$ cat config.mk
export PLATFORM = ihp-sg13g2
export DESIGN_NAME = hilo_unit
export DESIGN_NICKNAME = d
export VERILOG_FILES = /design/src/rtl/hilo_pkg.sv /design/src/rtl/hilo_lat_counter.sv /design/src/rtl/hilo_unit.sv
export SDC_FILE = /design/constraint.sdc
export NUM_CORES = 1
export LEC_CHECK = 0
export BUFFER_PORTS_ARGS = -buffer_cell sg13g2_buf_2
export CORE_ASPECT_RATIO = 0.7
export CORE_UTILIZATION = 28
export DETAILED_ROUTE_END_ITERATION = 10
export SYNTH_ARGS = -nofsm -noshare
export SYNTH_HDL_FRONTEND = slang
export SYNTH_SLANG_ARGS = --single-unit
export TNS_END_PERCENT = 100
$ cat constraint.sdc
create_clock -name clk -period 1 [get_ports clk]
set_input_delay 0.15 -clock clk [delete_from_list [all_inputs] [get_ports clk]]
set_output_delay 0.15 -clock clk [all_outputs]
set_load 0.01 [all_outputs]
$ cat src/rtl/hilo_pkg.sv
// hilo_pkg: shared definitions for the Hi/Lo sequencing unit.
//   - state_e      : FSM encoding (IDLE/ISSUE/WAIT)
//   - OP_DIV/OP_MULT: operation select encoding carried on OpSel
//   - *_DEF        : default unit latencies, also used by the control-unit
//                    stall logic so both sides agree on operation length.
package hilo_pkg;

  typedef enum logic [1:0] {
    ST_IDLE  = 2'b00,
    ST_ISSUE = 2'b01,
    ST_WAIT  = 2'b10
  } state_e;

  localparam logic OP_DIV  = 1'b0;
  localparam logic OP_MULT = 1'b1;

  localparam int DIV_LAT_DEF  = 32;
  localparam int MULT_LAT_DEF = 33;
  localparam int CNT_W_DEF    = 6;

endpackage

$ cat src/rtl/hilo_lat_counter.sv
// hilo_lat_counter: latency counter for one div/mult operation.
// Ports:
//   clk     in  system clock
//   rst_i   in  synchronous active-high reset (count -> 0)
//   load_i  in  load the count with 1 (edge where the unit samples its start)
//   inc_i   in  increment the count; never moves past the selected latency
//   op_i    in  selects which latency to compare against (OP_DIV/OP_MULT)
//   cnt_o   out current count
//   hit_o   out count equals the selected latency
module hilo_lat_counter
  import hilo_pkg::*;
#(
  parameter int CNT_W    = CNT_W_DEF,
  parameter int DIV_LAT  = DIV_LAT_DEF,
  parameter int MULT_LAT = MULT_LAT_DEF
) (
  input  logic             clk,
  input  logic             rst_i,
  input  logic             load_i,
  input  logic             inc_i,
  input  logic             op_i,
  output logic [CNT_W-1:0] cnt_o,
  output logic             hit_o
);

  localparam logic [CNT_W-1:0] DIV_LAT_C  = CNT_W'(DIV_LAT);
  localparam logic [CNT_W-1:0] MULT_LAT_C = CNT_W'(MULT_LAT);
  localparam logic [CNT_W-1:0] CNT_ONE    = CNT_W'(1);

  logic [CNT_W-1:0] cnt_q, cnt_d;
  logic [CNT_W-1:0] lat_sel;

  assign lat_sel = (op_i == OP_MULT) ? MULT_LAT_C : DIV_LAT_C;
  assign hit_o   = (cnt_q == lat_sel);
  assign cnt_o   = cnt_q;

  always_comb begin
    cnt_d = cnt_q;
    if (load_i) begin
      cnt_d = CNT_ONE;
    end else if (inc_i && !hit_o) begin
      // Saturating: the count stops at the selected latency.
      cnt_d = cnt_q + CNT_ONE;
    end
  end

  always_ff @(posedge clk) begin
    if (rst_i) begin
      cnt_q <= '0;
    end else begin
      cnt_q <= cnt_d;
    end
  end

endmodule

$ cat src/rtl/hilo_unit.sv
// hilo_unit: sequences one divide or multiply, captures the 64-bit result
// into the architectural Hi/Lo registers, serves mthi/mtlo and reports
// divide-by-zero.
// Ports:
//   clk, Reset              clock, synchronous active-high reset
//   Start, OpSel            operation request (0=div, 1=mult), IDLE only
//   MtHi, MtLo, MtData      mthi/mtlo writes, IDLE only
//   DivHiFio/DivLoFio       divider remainder/quotient, DivZero flag
//   MultHi/MultLo           multiplier product halves
//   DivControl/MultControl  one-cycle start pulse to the selected unit
//   Hi, Lo                  architectural registers (to mfhi/mflo)
//   Busy                    state != IDLE; control unit stalls on it
//   Done                    one-cycle pulse in the cycle after capture
//   DivZeroExc              one-cycle pulse on divide-by-zero abort
// Handshake: Start is a request, accepted on any edge where Busy is low;
// there is no backpressure. Completion is signalled by exactly one of Done
// or DivZeroExc (none if Reset aborts the operation).
// The FSM state is held in state_q for observation.
module hilo_unit
  import hilo_pkg::*;
#(
  parameter int DIV_LAT  = DIV_LAT_DEF,
  parameter int MULT_LAT = MULT_LAT_DEF,
  parameter int CNT_W    = CNT_W_DEF
) (
  input  logic        clk,
  input  logic        Reset,
  input  logic        Start,
  input  logic        OpSel,
  input  logic        MtHi,
  input  logic        MtLo,
  input  logic [31:0] MtData,
  input  logic [31:0] DivHiFio,
  input  logic [31:0] DivLoFio,
  input  logic        DivZero,
  input  logic [31:0] MultHi,
  input  logic [31:0] MultLo,
  output logic        DivControl,
  output logic        MultControl,
  output logic [31:0] Hi,
  output logic [31:0] Lo,
  output logic        Busy,
  output logic        Done,
  output logic        DivZeroExc
);

  localparam logic [CNT_W-1:0] CNT_ONE = CNT_W'(1);

  state_e      state_q, state_d;
  logic        op_q, op_d;
  logic [31:0] hi_q, hi_d, lo_q, lo_d;
  logic        div_ctl_q, div_ctl_d;
  logic        mult_ctl_q, mult_ctl_d;
  logic        busy_q, busy_d;
  logic        done_q, done_d;
  logic        dz_q, dz_d;

  logic             cnt_load, cnt_inc, cnt_hit;
  logic [CNT_W-1:0] cnt;

  hilo_lat_counter #(
    .CNT_W    (CNT_W),
    .DIV_LAT  (DIV_LAT),
    .MULT_LAT (MULT_LAT)
  ) u_cnt (
    .clk    (clk),
    .rst_i  (Reset),
    .load_i (cnt_load),
    .inc_i  (cnt_inc),
    .op_i   (op_q),
    .cnt_o  (cnt),
    .hit_o  (cnt_hit)
  );

  always_comb begin
    state_d    = state_q;
    op_d       = op_q;
    hi_d       = hi_q;
    lo_d       = lo_q;
    div_ctl_d  = 1'b0;
    mult_ctl_d = 1'b0;
    done_d     = 1'b0;
    dz_d       = 1'b0;
    cnt_load   = 1'b0;
    cnt_inc    = 1'b0;

    case (state_q)
      ST_IDLE: begin
        // Mt writes and Start may coincide; the later capture wins.
        if (MtHi) hi_d = MtData;
        if (MtLo) lo_d = MtData;
        if (Start) begin
          op_d       = OpSel;
          div_ctl_d  = (OpSel == OP_DIV);
          mult_ctl_d = (OpSel == OP_MULT);
          state_d    = ST_ISSUE;
        end
      end
      ST_ISSUE: begin
        // The unit samples its control pulse on this edge.
        cnt_load = 1'b1;
        state_d  = ST_WAIT;
      end
      ST_WAIT: begin
        // Divide-by-zero is only looked at one edge after issue.
        if (op_q == OP_DIV && cnt == CNT_ONE && DivZero) begin
          dz_d    = 1'b1;
          state_d = ST_IDLE;
        end else if (cnt_hit) begin
          if (op_q == OP_MULT) begin
            hi_d = MultHi;
            lo_d = MultLo;
          end else begin
            hi_d = DivHiFio;
            lo_d = DivLoFio;
          end
          done_d  = 1'b1;
          state_d = ST_IDLE;
        end else begin
          cnt_inc = 1'b1;
        end
      end
      default: state_d = ST_IDLE;
    endcase

    busy_d = (state_d != ST_IDLE);
  end

  always_ff @(posedge clk) begin
    if (Reset) begin
      state_q    <= ST_IDLE;
      op_q       <= OP_DIV;
      hi_q       <= '0;
      lo_q       <= '0;
      div_ctl_q  <= 1'b0;
      mult_ctl_q <= 1'b0;
      busy_q     <= 1'b0;
      done_q     <= 1'b0;
      dz_q       <= 1'b0;
    end else begin
      state_q    <= state_d;
      op_q       <= op_d;
      hi_q       <= hi_d;
      lo_q       <= lo_d;
      div_ctl_q  <= div_ctl_d;
      mult_ctl_q <= mult_ctl_d;
      busy_q     <= busy_d;
      done_q     <= done_d;
      dz_q       <= dz_d;
    end
  end

  assign DivControl  = div_ctl_q;
  assign MultControl = mult_ctl_q;
  assign Hi          = hi_q;
  assign Lo          = lo_q;
  assign Busy        = busy_q;
  assign Done        = done_q;
  assign DivZeroExc  = dz_q;

endmodule

==> summary.md <==
| Metric | Value |
|---|---|
| Cells after Synth | `approximately 540` |
| Multi-input logic area | `4440 µm²` |
| Clock latency on the worst-skew pair | `a little under 0.3 ns` |
| # DRC | `0` |
| Status | `finished with violations` |
| Routed Antenna Nets | `0` |
| First-pass GRT wire length | `approximately 38000 µm` |
| IO Port Bufs | `roughly 240` |
| Initial antenna violation count | `0` |
| Unique cell type count in the Yosys netlist | `27` |
| Cell count of the worst reg-to-reg path | `7` |
| Setup Viol. Count Final | `65` |
| DIE AREA | `between 40000 and 50000 µm²` |
| Post-synthesis simple-gate area fraction | `a little under a fifth` |
| Final Wtd Congestion | `0.610` |
| Die height | `182 µm` |
| Fill count | `1831` |
| Wire per inst | `approximately 27 µm` |
| Tap Cells | `0` |
| Critical path peak fanout | `7` |
| WS Path Type | `register to register` |
| Vias in the first global route | `approximately 5400` |
| Switch share | `between 10% and 20%` |
| Slowest-stage cell, CP | `dfrbpq_2` |
| H-tree Lvls | `4` |
| RSZ-0062 raised after global routing | `true` |
| Fin. max-slew vios | `0` |
| Synthesis Warnings | `1` |
| CTS Root Cell | `buf_8` |
| WHS Path Cells | `3` |
| Netlist Area Pre-Place | `about 8700 µm²` |
| Pleak | `about 1100 nW` |
| Residual overflow from global routing | `0` |
| Worst setup margin | `-0.106 ns` |
| Register area share after synthesis | `44.0%` |
| Chip width | `between 200 and 250 µm` |
| Area Overhead vs Synth | `59.4%` |
| Worst r2r src | `state_q[1]` |
| Reg2Reg Capture Point | `Lo[16]` |
| Final worst-path cycle share | `111%` |
| Pwr dens | `728 nW/µm²` |
| XOR/XNOR Fraction of Synth Area | `0.836%` |
| Drt first-iter violations | `approximately 200` |
| Flops & latches, synth | `78` |
| Clk pwr share | `a little over a third` |
| # IOs | `236` |
| Comb pwr share | `around 18%` |
| Nets@finish | `1120` |
| Compound-cell area share of the yosys netlist | `~18%` |
| TritonCTS buffer count | `17` |
| Max-cap violation count | `0` |
| Antenna diodes | `0` |
| Final Skew | `between 0.005 and 0.006 ns` |
| Peak supply drop | `19800 µV` |
| Drt total wl | `roughly 26000 µm` |
| Int Pwr | `8.14 mW` |
| Initial core utilization | `around 29%` |
| Total power | `between 10 and 15 mW` |
| Largest family of logic cells by synthesized area | `simple AND/OR/NAND/NOR gates` |
| Syn Area/Cell | `around 16 µm²` |
| Startpoint types | `register` |
| CP max stage delay | `roughly 0.18 ns` |
| FMAX | `roughly 900 MHz` |
| Largest net degree at the start of global routing | `17` |
| TritonCTS clock tree | `done` |
| Failing checks | `max-fanout violations, negative setup slack` |
| Critical path arrival | `1.28 ns` |
| Pins over their fanout limit | `1` |
| Crit-path cells | `nor2b_2 -> nand4_1 -> buf_2 -> nand2_2 -> buf_8 -> buf_16 -> mux2_1` |
| Worst Hold End | `op_q` |
| Crit. End Element | `register` |
| Clk slew on worst S/H paths | `0.03 ns` |
| Vias per cell | `~5.1` |
| Core Area | `around 30000 µm²` |
| WP data required | `roughly 1.2 ns` |
| DP HPWL | `21800 µm` |
| Row cnt | `38` |
| Ratio of cells with drive above 1 in the final layout | `between 30% and 40%` |
| Switch Pwr | `about 1.9 mW` |
| Clock Path Buffers | `2` |
| Final min period | `1.11 ns` |
| Worst hold path type | `primary input to register` |
| Reg area | `3830 µm²` |
| GR Util All Layers | `under 10%` |
| Iteration count of the initial detailed-routing pass | `4` |
| Setup TNS | `-5.13 ns` |
| Worst Tran Pin Value | `between 0.2 and 0.3 ns` |
| Final Hold Viols | `0` |
| Sequential share of power | `between 40% and 50%` |
| Mux contribution to synthesized area | `a little over an eighth` |
| Max-Slew Margin vs Limit | `90.0%` |
| Hold Startpoint | `Start` |
| Clock tree sinks | `between 70 and 80` |
| Via count | `slightly below 5000` |
| Reg2Reg Setup Slack | `-0.11 ns` |
[flip-flops by register name, indices dropped and copies added, names as in the netlist]
| register | flops |
|---|---|
| Hi | 32 |
| Lo | 32 |
| u_cnt.cnt_o | 6 |
| state_q | 2 |
| Busy | 1 |
| DivControl | 1 |
| DivZeroExc | 1 |
| Done | 1 |
| MultControl | 1 |
| op_q | 1 |
[how the worst max path moves through the flow]
| stage | cells after the start | end | from |
|---|---|---|---|
| 6_report | 7 | Lo[16] | state_q[1] |
| 5_1_grt | 8 | Hi[6] | state_q[1] |
| 4_1_cts | 7 | Lo[16] | u_cnt.cnt_o[1] |
| 3_5_place_dp | 7 | Lo[19] | op_q |
| 3_3_place_gp | 7 | Hi[16] | op_q |
| 2_1_floorplan | 6 | Lo[12] | state_q[1] |
[kinds of logic (layout without fill, tap and decap cells)]
logic type	Yosys count	count (layout)
AOI/OAI and AO/OA	168	168
xor gates and xnor gates	5	5
buffers and inverters	49	401
DFF	78	78
muxes	65	65
other	1	78
and+or+nand+nor	171	171
[metal layers]
| layer | routed length [µm] | track usage (%) | up-vias |
|---|---|---|---|
| Metal1 | - | - | 2685 |
| Metal2 | 12000 | 15.2 | 2197 |
| Metal3 | 13800 | 14.8 | 35 |
| Metal4 | 144 | 0 | 0 |
| Metal5 | 0 | 0 | - |
[stage by stage]
step           std cells  utilization [%]  cell area, µm²  hold WS, ns  setup WS (ns)
6_report             966             45.9           13800       0.0597         -0.106
3_5_place_dp         914             40.6           12200        0.293         -0.172
4_1_cts              954             44.3           13400       0.0462        -0.0914
2_1_floorplan        614                -            9240        0.209        -0.0615
5_1_grt              966             45.9           13800       0.0497         -0.140
3_3_place_gp         914             40.6           12200        0.295         -0.152
[cells in the mapped netlist (all sizes together)]
| cell type | number | area [µm²] |
|---|---|---|
| tiehi | 1 | 7.26 |
| nor2 | 7 | 50.8 |
| a21oi | 69 | 626 |
| xnor2 | 1 | 14.5 |
| and3 | 2 | 25.4 |
| o21ai | 98 | 889 |
| nor2b | 66 | 602 |
| a21o | 1 | 12.7 |
| nand2b | 66 | 599 |
| xor2 | 4 | 58.1 |
| dfrbpq | 78 | 3820 |
| buf | 46 | 484 |
| mux2 | 65 | 1180 |
| nor4 | 4 | 54.4 |
| nand3b | 1 | 12.7 |
| and2 | 3 | 27.2 |
| nand4 | 2 | 21.8 |
| or4 | 1 | 14.5 |
| nand3 | 5 | 45.4 |
| inv | 3 | 16.3 |
| nor3 | 3 | 27.2 |
| nand2 | 11 | 87.1 |
[layout make-up]
class                      count  share of cell area [%]
clock buffer                  30                    6.10
sequential                    78                    27.7
timing repair buffer         366                    29.8
tie                           78                    4.09
inverter                       3                   0.118
clock inverter                 2                  0.0787
multi-input combinational    409                    32.1
[cell usage in the layout (no fill, tap or decap)]
master and n:
buf_2 256, o21ai_1 98, tiehi 78, dfrbpq_1 74, buf_1 74, nand2b_1 66, nor2b_1 65, mux2_1 65
a21oi_1 58, buf_16 30, buf_8 25, a21oi_2 11, buf_4 10, nand2_1 9, nor2_1 7, inv_1 5
nand3_1 5, xor2_1 4, dfrbpq_2 4, nor4_2 3, and2_1 3, nand4_1 2, nand2_2 2, and3_1 2
nor3_1 2, nor2b_2 1, xnor2_1 1, or4_1 1, nand3b_1 1, a21o_1 1, nor3_2 1, nor4_1 1
dlygate4sd3_1 1
[what timing repair did]
item                       CTS  global route
pin swaps                   13            19
setup endpoints to repair   71            71
resized for setup           32            41
setup buffers                8            12
cloned                       0             0
hold endpoints to repair     1             0
hold buffers                 1             0
[worst max-delay path, delay by kind of cell (launching register included)]
kind | cells | cell delay, ns
multiplexers | 1 | 0.16
flip-flops | 1 | 0.18
AND/OR/NAND/NOR | 3 | 0.34
buffers and inverters | 3 | 0.29
[power by group through the flow]
stage / clock, mW / sequential, mW / combinational, mW
CTS: 3.71 / 4.62 / 1.71
global route: 3.85 / 4.63 / 1.96
detailed placement: 0 / 4.65 / 1.62
floorplan: 0 / 4.68 / 0.801
finish: 3.63 / 4.62 / 1.82
global placement: 0 / 4.65 / 1.61
(Power assumes the default switching activity.)
